`config.mk`:
```
export PLATFORM = asap7
export DESIGN_NAME = instr_fetch_unit
export DESIGN_NICKNAME = d
export VERILOG_FILES = /design/src/rtl/instr_fetch_unit.sv
export SDC_FILE = /design/constraint.sdc
export NUM_CORES = 1
export LEC_CHECK = 0
export ABC_AREA = 1
export BUFFER_PORTS_ARGS = -buffer_cell BUFx2_ASAP7_75t_R
export CORE_ASPECT_RATIO = 0.8
export CORE_MARGIN = 1
export CORE_UTILIZATION = 40
export CORNER = TC
export DETAILED_ROUTE_END_ITERATION = 10
export GPL_TIMING_DRIVEN = 0
export HOLD_SLACK_MARGIN = 3.0
export PLACE_DENSITY_LB_ADDON = 0.3
export SLEW_MARGIN = 15
export SYNTH_ARGS = -nofsm -noshare
export SYNTH_HDL_FRONTEND = slang
export SYNTH_SLANG_ARGS = --single-unit
```
`constraint.sdc`:
```
# times in ps, capacitances in fF
create_clock -name clk -period 350 [get_ports clk]
set_clock_uncertainty 5 [all_clocks]
set_input_delay 17.5 -clock clk [delete_from_list [all_inputs] [get_ports clk]]
set_output_delay 17.5 -clock clk [all_outputs]
set_load 0.5 [all_outputs]
```
`src/rtl/instr_fetch_unit.sv`:
```
// Instruction fetch front-end: fetch PC, in-flight address queue, instruction FIFO, redirect flush.
// Optional performance counters are enabled with `define IFU_PERF_CNT_EN.
module instr_fetch_unit #(
    parameter int                    DATA_WIDTH      = 32,
    parameter int                    ADDR_WIDTH      = 32,
    parameter logic [ADDR_WIDTH-1:0] RESET_PC        = '0,
    parameter int                    FIFO_DEPTH      = 4,
    parameter int                    MAX_OUTSTANDING = 2
) (
    input  logic                  clk,
    input  logic                  rst,
    output logic                  req_valid,
    output logic [ADDR_WIDTH-1:0] req_addr,
    input  logic                  req_ready,
    input  logic                  rsp_valid,
    input  logic [DATA_WIDTH-1:0] rsp_data,
    input  logic                  redirect_valid,
    input  logic [ADDR_WIDTH-1:0] redirect_pc,
    output logic                  instr_valid,
    input  logic                  instr_ready,
    output logic [DATA_WIDTH-1:0] instr_data,
    output logic [ADDR_WIDTH-1:0] instr_pc,
    output logic [31:0]           fetch_count,
    output logic [31:0]           stall_count
);
    localparam int FW  = $clog2(FIFO_DEPTH);
    localparam int CW  = $clog2(FIFO_DEPTH + 1);
    localparam int OW  = $clog2(MAX_OUTSTANDING + 1);
    localparam int AQW = (MAX_OUTSTANDING > 1) ? $clog2(MAX_OUTSTANDING) : 1;
    localparam int SW  = $clog2(FIFO_DEPTH + MAX_OUTSTANDING + 1);

    logic [ADDR_WIDTH-1:0] fetch_pc_q, fetch_pc_d;
    logic [OW-1:0]         out_q, out_d;
    logic [OW-1:0]         disc_q, disc_d;
    logic [AQW-1:0]        aq_wr_q, aq_wr_d, aq_rd_q, aq_rd_d;
    logic [FW-1:0]         wr_q, wr_d, rd_q, rd_d;
    logic [CW-1:0]         cnt_q, cnt_d;

    logic [ADDR_WIDTH-1:0] aq_mem   [MAX_OUTSTANDING];
    logic [DATA_WIDTH-1:0] fifo_dat [FIFO_DEPTH];
    logic [ADDR_WIDTH-1:0] fifo_pc  [FIFO_DEPTH];

    logic          req_fire, rsp_keep, push, pop;
    logic [SW-1:0] occ;

    function automatic logic [AQW-1:0] aq_next(input logic [AQW-1:0] p);
        return (p == AQW'(MAX_OUTSTANDING - 1)) ? '0 : p + AQW'(1);
    endfunction

    // Credits count both buffered words and in-flight requests, so every response finds a slot.
    assign occ       = SW'(cnt_q) + SW'(out_q);
    assign req_valid = !rst && !redirect_valid && (out_q < OW'(MAX_OUTSTANDING))
                       && (occ < SW'(FIFO_DEPTH));
    assign req_addr  = fetch_pc_q;
    assign req_fire  = req_valid && req_ready;

    assign rsp_keep    = rsp_valid && !redirect_valid && (disc_q == '0);
    assign push        = rsp_keep;
    assign instr_valid = (cnt_q != '0);
    assign pop         = instr_valid && instr_ready && !redirect_valid;
    assign instr_data  = instr_valid ? fifo_dat[rd_q] : '0;
    assign instr_pc    = instr_valid ? fifo_pc[rd_q]  : '0;

    always_comb begin
        fetch_pc_d = fetch_pc_q;
        out_d      = out_q + OW'(req_fire) - OW'(rsp_valid);
        disc_d     = disc_q;
        aq_wr_d    = req_fire  ? aq_next(aq_wr_q) : aq_wr_q;
        aq_rd_d    = rsp_valid ? aq_next(aq_rd_q) : aq_rd_q;
        wr_d       = push ? wr_q + FW'(1) : wr_q;
        rd_d       = pop  ? rd_q + FW'(1) : rd_q;
        cnt_d      = cnt_q + CW'(push) - CW'(pop);
        if (redirect_valid) begin
            // Every request still in flight belongs to the abandoned path.
            fetch_pc_d = redirect_pc & ~ADDR_WIDTH'(3);
            disc_d     = out_q - OW'(rsp_valid);
            wr_d       = '0;
            rd_d       = '0;
            cnt_d      = '0;
        end else begin
            if (req_fire)
                fetch_pc_d = fetch_pc_q + ADDR_WIDTH'(4);
            if (rsp_valid && disc_q != '0)
                disc_d = disc_q - OW'(1);
        end
    end

    always_ff @(posedge clk) begin
        if (rst) begin
            fetch_pc_q <= RESET_PC;
            out_q      <= '0;
            disc_q     <= '0;
            aq_wr_q    <= '0;
            aq_rd_q    <= '0;
            wr_q       <= '0;
            rd_q       <= '0;
            cnt_q      <= '0;
        end else begin
            fetch_pc_q <= fetch_pc_d;
            out_q      <= out_d;
            disc_q     <= disc_d;
            aq_wr_q    <= aq_wr_d;
            aq_rd_q    <= aq_rd_d;
            wr_q       <= wr_d;
            rd_q       <= rd_d;
            cnt_q      <= cnt_d;
        end
    end

    always_ff @(posedge clk) begin
        if (req_fire)
            aq_mem[aq_wr_q] <= fetch_pc_q;
        if (push) begin
            fifo_dat[wr_q] <= rsp_data;
            fifo_pc[wr_q]  <= aq_mem[aq_rd_q];
        end
    end

`ifdef IFU_PERF_CNT_EN
    logic [31:0] fetch_cnt_q, stall_cnt_q;

    always_ff @(posedge clk) begin
        if (rst) begin
            fetch_cnt_q <= '0;
            stall_cnt_q <= '0;
        end else begin
            if (pop && fetch_cnt_q != '1)
                fetch_cnt_q <= fetch_cnt_q + 32'd1;
            if (instr_ready && !instr_valid && stall_cnt_q != '1)
                stall_cnt_q <= stall_cnt_q + 32'd1;
        end
    end

    assign fetch_count = fetch_cnt_q;
    assign stall_count = stall_cnt_q;
`else
    assign fetch_count = '0;
    assign stall_count = '0;
`endif

endmodule

```
# Word level (Yosys, flattened, before mapping)

Memory sizes are Yosys's and may differ from the RTL's. A register that Yosys moved wholly into a read port is not among the register bits.
Index checks and enable logic that the tools add are counted.

Bits in latches: 0
Memory bits (read-only): 0
Output and inout port bits: 162
Bits in registers: 45
Memories kept: 3
Word-level logic and storage cells: 61
Bits of input ports: 70
Bits in writable memories: 320

Equal/unequal tests: 0
Mux-type cells: 18
Shift-type cells: 0
$add $sub $neg: 12
Bitwise gates (word level): 0
Reductions and logical operators: 17
Div/mod/pow operators: 0
Multiply operators: 0
Order comparisons: 2

Memory list:

| name     | words | bits a word | rd ports | clocked after memory_dff | write ports | RTL line | text |
|---|---|---|---|---|---|---|---|
| fifo_dat | 4     | 32          | 1        | 1                        | 1           | 40       | `logic [DATA_WIDTH-1:0] fifo_dat [FIFO_DEPTH];` |
| fifo_pc  | 4     | 32          | 1        | 1                        | 1           | 41       | `logic [ADDR_WIDTH-1:0] fifo_pc [FIFO_DEPTH];` |
| aq_mem   | 2     | 32          | 1        | 1                        | 1           | 39       | `logic [ADDR_WIDTH-1:0] aq_mem [MAX_OUTSTANDING];` |

Operator list:

| kind                                                                | number |
|---|---|
| 32-bit 2-to-1 mux                                                   | 4 |
| 32-bit by 3-bit adder with 32-bit output (second input constant)    | 1 |
| 2-bit 2-to-1 mux                                                    | 6 |
| 1-bit logical AND                                                   | 9 |
| 1-bit 2-to-1 mux                                                    | 8 |
| 2-bit nonzero test                                                  | 3 |
| 2-bit by 1-bit adder with 2-bit output (second input constant)      | 2 |
| 2-bit by 1-bit subtractor with 2-bit output                         | 2 |
| 3-bit by 1-bit adder with 3-bit output                              | 1 |
| 3-bit by 2-bit adder with 3-bit output                              | 1 |
| 3-bit less-than comparator (second input constant)                  | 1 |
| 3-bit nonzero test                                                  | 1 |
| 3-bit by 1-bit subtractor with 3-bit output                         | 1 |
| 1-bit adder (second input constant)                                 | 2 |
| 2-bit by 1-bit adder with 2-bit output                              | 1 |
| 1-bit zero test                                                     | 2 |
| 2-bit zero test                                                     | 1 |
| 2-bit less-than comparator (second input constant)                  | 1 |
| 2-bit OR reduction                                                  | 1 |
| 2-bit by 1-bit subtractor with 2-bit output (second input constant) | 1 |

# Logic depth before layout (Yosys ltp)

Gate-level depths: netlist of the first run.

Word-level depth: 7
Depth in mapped cells: 10
Gate-level depth less buffers: 9

# Worst setup path after synthesis of the first run

Ideal clock, no wire load.

Path kind: register to register
Start point: register fetch_pc_q[2], in the netlist req_addr[2]
End point: register fetch_pc_q[28], in the netlist req_addr[28]
Library setup time: 21.5 ps
Path buffers: 0
Setup slack: 67.7 ps
Required time: 323.5 ps
Cell stages (with the launch flop): 9
Arrival: 255.9 ps
Period minus slack after synthesis: 282.3 ps
Cell sequence: DFFHQNx1 NOR2x2 NAND2x1 NOR2x1 NAND2x1 NOR2x1 NAND2x1 NAND3x1 AOI21x1

Word-level cells in the longest chain between the ends: 3

Ends and longest elaborated chain:

| element                                  | RTL line | text |
|---|---|---|
| from (decl)                              | 32       | `logic [ADDR_WIDTH-1:0] fetch_pc_q, fetch_pc_d;` |
| from (signal assigned)                   | 99       | `fetch_pc_q <= fetch_pc_d;` |
| 32-bit by 3-bit adder with 32-bit output | 82       | `fetch_pc_d = fetch_pc_q + ADDR_WIDTH'(4);` |
| 32-bit 2-to-1 mux                        | 81       | `if (req_fire)` |
| 32-bit 2-to-1 mux                        | 73       | `if (redirect_valid) begin` |

No other way between the ends. The select of a mux whose other input is x is not followed.
A chain may end at the register's enable or synchronous reset.

# Worst setup path in the final report of the first run

Start point: register cnt_q[2]
End point: output port instr_pc[14]

Word-level cells in the longest chain between the ends: 2

Ends and longest elaborated chain:

| element                | RTL line | text |
|---|---|---|
| from (decl)            | 37       | `logic [CW-1:0] cnt_q, cnt_d;` |
| from (signal assigned) | 106      | `cnt_q <= cnt_d;` |
| 3-bit nonzero test     | 59       | `assign instr_valid = (cnt_q != '0);` |
| 32-bit 2-to-1 mux      | 62       | `assign instr_pc = instr_valid ? fifo_pc[rd_q] : '0;` |
| to (decl)              | 22       | `output logic [ADDR_WIDTH-1:0] instr_pc,` |

No other way between the ends.

==> reports/qor.csv, run 1 <==
stage,metric,value,unit
timing,hold_viol_final,0,
hold_path,holdPathStages,6,
timing,setup_slack,11.2,ps
critical_path,startpoint,cnt_q[2],
placed_design,hpwl,4320,µm
critical_path,max_stage_delay,65,ps
cells_and_area,num_antenna_cells,0,
logic_synthesis,synthCells,1945,
clock_tree,numCtsBuffers,20,
timing,max_freq,2950,MHz
clock_tree,path_clk_slew,21,ps
clock_tree,clk_latency,91,ps
pwr,power.density,11000,nW/µm²
grt,grt_util_m3,19.9,%
logic_synthesis,synth_cell_type_count,31,
floorplanning,ios,232,
timing,slew_headroom,72.1,%
grt,gr-total-overflow,0,
pwr,p_leak,281,nW
floorplanning,coreArea,615,µm²
clock_tree,cts_root_buf,BUFx8,
hold_path,hold_end,rd_q[1],
grt,use_m4,1.98,%
timing,timing.hold.ws,5.62,ps
timing,worst_slew_pin_slew,89.4,ps
cells_and_area,syn2layout_area_growth,20.6,%
flow_run,cap_violations,0,
cells_and_area,layout_commonest_cell,BUFx2,
cells_and_area,nets,2545,
floorplanning,row_count,82,
drt,post_drt_wl_per_cell,2.22,µm
drt,drc,0,
critical_path,setup.worst_path.start_class,flop,
clock_tree,htreeDepth,1,
critical_path,r2r_start,cnt_q[2],
logic_synthesis,ys_async_sr_fraction,0,%
critical_path,critPathSlowestCell,DFFHQNx1,
status,outcome,"complete, no violations",
drt,routed_via_density,6.97,
floorplanning,dieArea,723,µm²
logic_synthesis,synth_area,248,µm²
drt,routed_wl,5980,µm
placed_design,place_inst,2378,
drt,antenna_left,0,
grt,top_usage_layer,M2,
logic_synthesis,synth_flop_cell,DFFHQNx1,
critical_path,endpoint_kind,primary output,
clock_tree,cts_tree,done,
placed_design,place_congestion,0.564,
grt,gr-usage-m2,24.2,%
critical_path,crit_fanout,10,
critical_path,crit_arrival,316,ps
floorplanning,start_util,40.3,%
critical_path,reg2reg_slack,15,ps
cells_and_area,final_cell_mix,"588 x BUFx2, 415 x AO21x1, 354 x DFFHQNx1",
grt,grt_usage,9.82,%
logic_synthesis,synth.avg_cell_area,0.127,µm²
clock_tree,clock-sinks,354,
hold_path,hp-start,instr_ready,
cells_and_area,final_cells,2692,
drt,drt_iter0_drc,330,
timing,rsz0062_at_grt,false,
critical_path,required,328,ps
critical_path,worstRegToRegCells,9,
grt,grt_pass1_vias,17600,
logic_synthesis,ys_seq_area_share,41.7,%
logic_synthesis,yosys_warnings,1,
pwr,vdd_drop_max,0.00390,V
placed_design,io_buffers,160,
timing,finalCritPeriodShare,96.8,%
placed_design,place_ws,34.2,ps
floorplanning,die_y,24.3,µm
hold_path,hold_path.class,primary input to flop,
drt,drtPass1Iterations,4,
critical_path,crit_path_cell_trace,AND3x1 > BUFx3 > BUFx4f > AOI21x1 > BUFx2,
floorplanning,die_x,29.8,µm
timing,finalSetupTns,0,ps
timing,fin_crit,339,ps
timing,final_max_slew_viol_count,0,
critical_path,crit_type,flop to primary output,
drt,vias,18800,
timing,finalSetupViolations,0,
grt,grt_pass1_wl,9260,µm
critical_path,r2r-end,req_addr[5],
grt,grt_max_degree,25,
logic_synthesis,synth-seq-cells,354,
clock_tree,clk_path_buf_depth,3,
cells_and_area,layout-drive-gt1-share,35.7,%
cells_and_area,final_core_util,48.6,%
flip-flops by register name, indices dropped and copies added (netlist names), named ones only:
name,flops
rd_q,2
req_addr,30
disc_q,2
wr_q,2
fifo_pc,120
aq_rd_q,1
aq_mem,60
out_q,2
fifo_dat,128
cnt_q,3
aq_wr_q,1
timing repair:
item | in CTS | in global routing
pin swaps | 0 | 0
setup buffers | 0 | 0
hold buffers | 278 | 2
gates resized for setup | 26 | 29
endpoints found under the setup margin | 62 | 61
endpoints found under the hold margin | 174 | 2
cells by family after synthesis:
kind of cell             share of synthesized area, %
flip-flops                                       41.7
other                                          0.0177
AO/OA/AOI/OAI                                    29.6
XOR/XNOR                                        0.712
adder cells (fa/ha/maj)                        0.0824
buffers and inverters                            8.45
AND/OR/NAND/NOR                                  19.4
cell usage after synthesis, types with 2 or more instances:
cell type	count	share of area, %
NOR2x1	204	7.2
NAND2x1	144	5.1
XOR2x2	11	0.71
AO21x1	415	15
INVx2	5	0.12
DFFHQNx1	354	42
OAI21x1	72	3.4
AOI21x1	160	7.5
NAND2x2	3	0.18
AND3x4	2	0.16
OA21x2	89	3.7
NOR2x2	5	0.29
AND3x1	9	0.32
BUFx6f	11	0.65
OR3x1	65	2.3
AOI22x1	4	0.24
NAND3x1	12	0.78
BUFx3	24	0.85
OA211x2	3	0.14
AND2x2	76	2.7
BUFx2	178	5.2
OR2x2	2	0.071
NOR3x1	2	0.13
INVx1	88	1.6
area by class of cell:
| class | count | area, µm² |
|---|---|---|
| well taps | 206 | 6.01 |
| multi-input cells | 1283 | 124 |
| tie cells | 68 | 2.97 |
| inverters | 93 | 4.23 |
| repair buffers | 440 | 32.1 |
| flip-flops and latches | 354 | 103 |
| clock inverters | 3 | 0.467 |
| clock buffers | 31 | 8.47 |
| plain buffers | 214 | 17.8 |
| fillers | 3097 | 316 |
worst max-delay path, delay by kind of cell, from the launching register on:
| kind | cells | cell delay (ps) |
|---|---|---|
| buf+inv | 3 | 98 |
| flops | 1 | 65 |
| simple gates | 1 | 34 |
| compound gates | 1 | 19 |
through the flow:
step / total power [mW] / area (µm²)
after floorplan: 2.21 / 251
after global placement: 2.32 / 268
after detailed placement: 2.33 / 268
after CTS: 3.30 / 298
after global routing: 3.38 / 299
final: 3.29 / 299
per-layer routing:
metal / vias to the layer above / wire length (µm)
M5: 0 / 173
M6: 0 / 0
M4: 199 / 509
M7: - / 0
M1: 7370 / -
M3: 1044 / 2830
M2: 10200 / 2470
worst max path at each step:
stage	endpoint	slack, ps
floorplan	req_addr[28]	68
detailed placement	req_addr[28]	34
finish	instr_pc[14]	11
CTS	instr_data[2]	-1
global placement	req_addr[28]	36
global route	instr_pc[10]	0.6
power by group:
part	total (mW)	internal (mW)	switching, mW
clock network	0.936	0.512	0.424
registers	1.67	1.53	0.138
logic	0.691	0.388	0.303
total	3.29	2.43	0.864
Note: power is estimated with default switching activity, not from simulation.
==> inputs of run 2 (changes only) <==
CORE_UTILIZATION = 30   (was 40)
==> reports/qor.csv, run 2 (synthesis results as in run 1) <==
stage,metric,value,unit
drt,drtPass1Iterations,3,
timing,rsz0062_at_grt,true,
cells_and_area,nets,2557,
clock_tree,cts_root_buf,BUFx8,
pwr,vdd_drop_max,0.00526,V
status,outcome,"complete, no violations",
floorplanning,row_count,94,
cells_and_area,fillers,3972,
flow_run,cap_violations,0,
floorplanning,ios,232,
floorplanning,dieArea,945,µm²
cells_and_area,num_antenna_cells,0,
critical_path,crit_path_cell_trace,AND3x1 > BUFx3 > BUFx4f > AOI21x1 > BUFx2,
critical_path,cp-endpoint,instr_pc[14],
timing,hold_viol_final,0,
timing,max_freq,2960,MHz
drt,antenna_left,0,
floorplanning,coreArea,814,µm²
placed_design,io_buffers,160,
hold_path,hold_path.class,primary input to flop,
critical_path,crit_type,flop to primary output,
critical_path,max_stage_delay,64,ps
placed_design,place_area,269,µm²
grt,gr-total-overflow,0,
placed_design,place_ws,33.5,ps
clock_tree,cts_setup_buffers,0,
grt,grt_pass1_wl,9450,µm
critical_path,r2r_start,disc_q[0],
timing,worst_slew_pin_slew,94.2,ps
critical_path,critPathSlowestCell,DFFHQNx1,
grt,grt_pass1_vias,17400,
timing,finalCritPeriodShare,96.4,%
cells_and_area,final_core_util,37.0,%
cells_and_area,largest_reg_flops,128,
drt,m4WireLength,532,µm
critical_path,reg2reg_slack,23,ps
drt,routed_wl,6260,µm
grt,grt_max_degree,24,
cells_and_area,layout_commonest_cell,BUFx2,
clock_tree,clk_latency,92,ps
timing,timing.hold.ws,4.04,ps
critical_path,crit_arrival,315,ps
floorplanning,start_util,30.4,%
cells_and_area,final_cell_mix,"601 x BUFx2, 415 x AO21x1, 354 x DFFHQNx1",
hold_path,holdPathStages,7,
critical_path,setup.worst_path.start_class,flop,
placed_design,hpwl,4650,µm
cells_and_area,largest_register,fifo_dat,
floorplanning,die_x,34.1,µm
critical_path,worstRegToRegCells,9,
critical_path,crit_fanout,10,
critical_path,cp.depth,5,
timing,finalSetupTns,0,ps
drt,routed_via_density,6.77,
drt,wl_m3,2880,µm
timing,fin_crit,337,ps
timing,finalSetupViolations,0,
cells_and_area,reg.largest.list,"fifo_dat (128), fifo_pc (120), aq_mem (60)",
clock_tree,htreeDepth,1,
critical_path,startpoint,cnt_q[2],
grt,grt_usage,7.80,%
pwr,power.density,11100,nW/µm²
critical_path,required,328,ps
clock_tree,clk_path_buf_depth,3,
clock_tree,numCtsBuffers,21,
placed_design,place_congestion,0.566,
critical_path,endpoint_kind,primary output,
cells_and_area,fin_area,301,µm²
drt,drt_iter0_drc,315,
clock_tree,path_clk_slew,18,ps
drt,wl_m2,2650,µm
clock_tree,cts_tree,done,
drt,vias,18500,
drt,drc,0,
critical_path,path_buf_inv,3,
cells_and_area,syn2layout_area_growth,21.5,%
floorplanning,die_y,27.7,µm
drt,post_drt_wl_per_cell,2.29,µm
cells_and_area,layout-drive-gt1-share,36.1,%
pwr,p_leak,283,nW
critical_path,path_delay_family,buffers and inverters,
clock_tree,clock-sinks,354,
timing,slew_headroom,70.6,%
critical_path,r2r-end,fifo_dat[1][29],
timing,setup_slack,12.6,ps
timing,final_max_slew_viol_count,0,
==> run 2: cell types whose count changed in the layout (fill, tap and decap cells not counted) <==
| cell | change |
|---|---|
| BUFx10 | +2 |
| BUFx4f | -4 |
| INVx6 | +1 |
| BUFx6f | +2 |
| BUFx2 | +13 |
| CKINVDCx8 | +2 |
| INVx5 | -1 |
| CKINVDCx5p33 | -1 |
| INVx3 | -1 |
==> run 2: worst min-delay path by stage <==
stage,startpoint,endpoint
final,rst,wr_q[1]
after global routing,rst,wr_q[1]
after CTS,redirect_pc[4],req_addr[4]
after detailed placement,redirect_pc[4],req_addr[4]
after global placement,redirect_pc[11],req_addr[11]
after floorplan,redirect_pc[26],req_addr[26]
==> run 2: final cells by class <==
class / instances / area, µm² / area share, %
repair buffers: 451 / 32.9 / 10.9
plain buffers: 214 / 17.8 / 5.92
clock inverters: 3 / 0.714 / 0.237
inverters: 93 / 4.24 / 1.41
tie cells: 68 / 2.97 / 0.988
flip-flops and latches: 354 / 103 / 34.3
well taps: 236 / 6.88 / 2.29
multi-input cells: 1283 / 124 / 41.0
clock buffers: 33 / 8.84 / 2.93
==> run 2: layer usage <==
layer  share of wire [%]  GRT usage [%]  vias up
M1                     -              -     7395
M2                    42           19.3    10000
M3                    46           15.5      940
M4                   8.5           1.94      168
M5                   3.1           1.29        0
M6                     0              0        0
M7                     0              0        -
==> run 2: through the flow <==
stage          power, mW  cells
2_1_floorplan       2.21   2012
3_3_place_gp        2.32   2408
3_5_place_dp        2.33   2408
4_1_cts             3.35   2734
5_1_grt             3.43   2735
6_report            3.34   2735
==> run 2: repair_timing <==
item | 4_1_cts | 5_1_grt
gates resized for setup | 37 | 19
hold buffers | 290 | 1
endpoints found under the setup margin | 63 | 58
endpoints found under the hold margin | 174 | 1
==> run 2: power breakdown <==
group	switching, mW	internal [mW]
clock	0.438	0.536
sequential	0.138	1.53
combinational	0.305	0.389
==> run 2: worst min-delay path, stage by stage <==
cell	delay (ps)
BUFx2	14
BUFx2	16
BUFx2	20
NOR2x2	13
INVx1	9
AO21x1	15
NOR2x1	9
==> inputs of run 3 (changes only) <==
CORE_UTILIZATION = 35   (was 30)
==> reports/qor.csv, run 3 (synthesis results as in run 1) <==
stage,metric,value,unit
drt,post_drt_wl_per_cell,2.20,µm
drt,wl_m2,2510,µm
pwr,power.density,10800,nW/µm²
pwr,power,3.23,mW
clock_tree,clock-sinks,354,
cells_and_area,syn2layout_area_growth,20.8,%
placed_design,hpwl,4410,µm
grt,grt_util_m3,17.5,%
clock_tree,numCtsBuffers,20,
drt,wl_m3,2860,µm
cells_and_area,layout-drive-gt1-share,36.2,%
timing,finalSetupViolations,0,
drt,drtPass1Iterations,3,
clock_tree,clk_path_buf_depth,3,
critical_path,path_buf_inv,4,
critical_path,required,328,ps
critical_path,endpoint_kind,primary output,
clock_tree,path_clk_slew,18,ps
clock_tree,cts_root_buf,BUFx8,
placed_design,place_congestion,0.561,
grt,grt_pass1_vias,17300,
critical_path,max_stage_delay,55,ps
cells_and_area,fillers,3510,
critical_path,crit_path_cell_trace,BUFx6f > INVx3 > BUFx2 > AO21x1 > AO21x1 > AOI21x1 > BUFx2,
grt,grt_pass1_wl,9160,µm
grt,grt_max_degree,24,
floorplanning,die_x,31.7,µm
clock_tree,cts_tree,done,
cells_and_area,largest_reg_flops,128,
critical_path,crit_fanout,10,
timing,fin_crit,339,ps
drt,drc,0,
hold_path,hp-start,instr_ready,
drt,routed_via_density,6.79,
hold_path,hold_path.class,primary input to flop,
cells_and_area,final_cell_mix,"607 x BUFx2, 415 x AO21x1, 354 x DFFHQNx1",
floorplanning,die_y,25.8,µm
grt,use_m4,1.69,%
flow_run,cap_violations,0,
timing,worst_slew_pin_slew,92.2,ps
critical_path,setup.worst_path.start_class,flop,
clock_tree,cts_setup_buffers,0,
drt,vias,18500,
timing,rsz0062_at_grt,true,
timing,max_freq,2950,MHz
cells_and_area,layout_commonest_cell,BUFx2,
drt,antenna_left,0,
grt,top_usage_layer,M2,
status,outcome,"complete, no violations",
cells_and_area,final_core_util,42.9,%
floorplanning,dieArea,819,µm²
floorplanning,start_util,35.5,%
grt,gr-total-overflow,0,
critical_path,path_delay_family,buffers and inverters,
cells_and_area,reg.largest.list,"fifo_dat (128), fifo_pc (120), aq_mem (60)",
pwr,vdd_drop_max,0.00429,V
timing,slew_headroom,71.2,%
timing,finalSetupTns,0,ps
floorplanning,ios,232,
cells_and_area,num_antenna_cells,0,
drt,drt_iter0_drc,260,
cells_and_area,largest_register,fifo_dat,
critical_path,r2r_start,cnt_q[2],
timing,hold_viol_final,0,
clock_tree,htreeDepth,1,
critical_path,critPathSlowestCell,DFFHQNx1,
critical_path,reg2reg_slack,22,ps
pwr,p_leak,281,nW
placed_design,io_buffers,160,
drt,m4WireLength,460,µm
grt,gr-usage-m2,21.2,%
clock_tree,clk_latency,94,ps
grt,grt_usage,8.62,%
critical_path,crit_arrival,316,ps
cells_and_area,nets,2563,
drt,routed_wl,5980,µm
critical_path,crit_type,flop to primary output,
timing,final_max_slew_viol_count,0,
timing,finalCritPeriodShare,96.8,%
floorplanning,row_count,87,
floorplanning,coreArea,698,µm²
run 3: cell types whose count changed in the layout (fill, tap and decap cells not counted), sizes merged:
cell	delta
BUF	+5
INV	+3
CKINVDC	-2
run 3: timing repair:
item | CTS | global route
hold buffers | 298 | 0
pin swaps | 0 | 0
endpoints found under the hold margin | 174 | 0
setup endpoints to repair | 62 | 60
cloned | 0 | 0
resized for setup | 30 | 25
run 3: path summary, 6_finish.rpt:
| check | cells past startpoint | end |
|---|---|---|
| setup reg to reg | 9 | req_addr[3] |
| hold reg to reg | 1 | fifo_pc[3][4] |
| hold / removal | 6 | flop |
| setup / recovery | 7 | instr_pc[24] |
run 3: cell type report:
class	instances	area, µm²	area share (%)
Multi-Input combinational cell	1283	124	41.3
Clock inverter	4	0.321	0.107
Sequential cell	354	103	34.5
Inverter	93	4.23	1.41
Buffer	214	17.8	5.94
Tap cell	218	6.36	2.12
Timing Repair Buffer	458	33.4	11.2
Tie cell	68	2.97	0.994
Clock buffer	31	7.51	2.51
run 3: tightest hold or removal path, stage by stage:
cell	delay (ps)
BUFx2	15
BUFx2	17
INVx1	13
OR4x1	24
NAND2x1	9
AND3x1	18
run 3: layer usage:
metal / share of wire, % / up-vias
M1: - / 7407
M2: 42 / 10000
M3: 48 / 909
M4: 7.7 / 174
M5: 2.5 / 0
M6: 0 / 0
M7: 0 / -
run 3: power breakdown:
group	switching [mW]	leakage, nW	total [mW]	internal [mW]
registers	0.138	78.8	1.67	1.53
clock network	0.419	11.8	0.864	0.445
logic	0.306	190	0.702	0.396
run 3: stage by stage:
stage | instance area [µm²] | hold slack (ps) | setup WS, ps | std cells
after floorplan | 251 | 20.0 | 67.7 | 2012
after global placement | 269 | 39.5 | 35.3 | 2390
after detailed placement | 269 | 39.8 | 35.5 | 2390
after CTS | 299 | 3.26 | -2.91 | 2723
after global routing | 299 | 5.90 | -1.47 | 2723
final | 299 | 5.02 | 11.3 | 2723
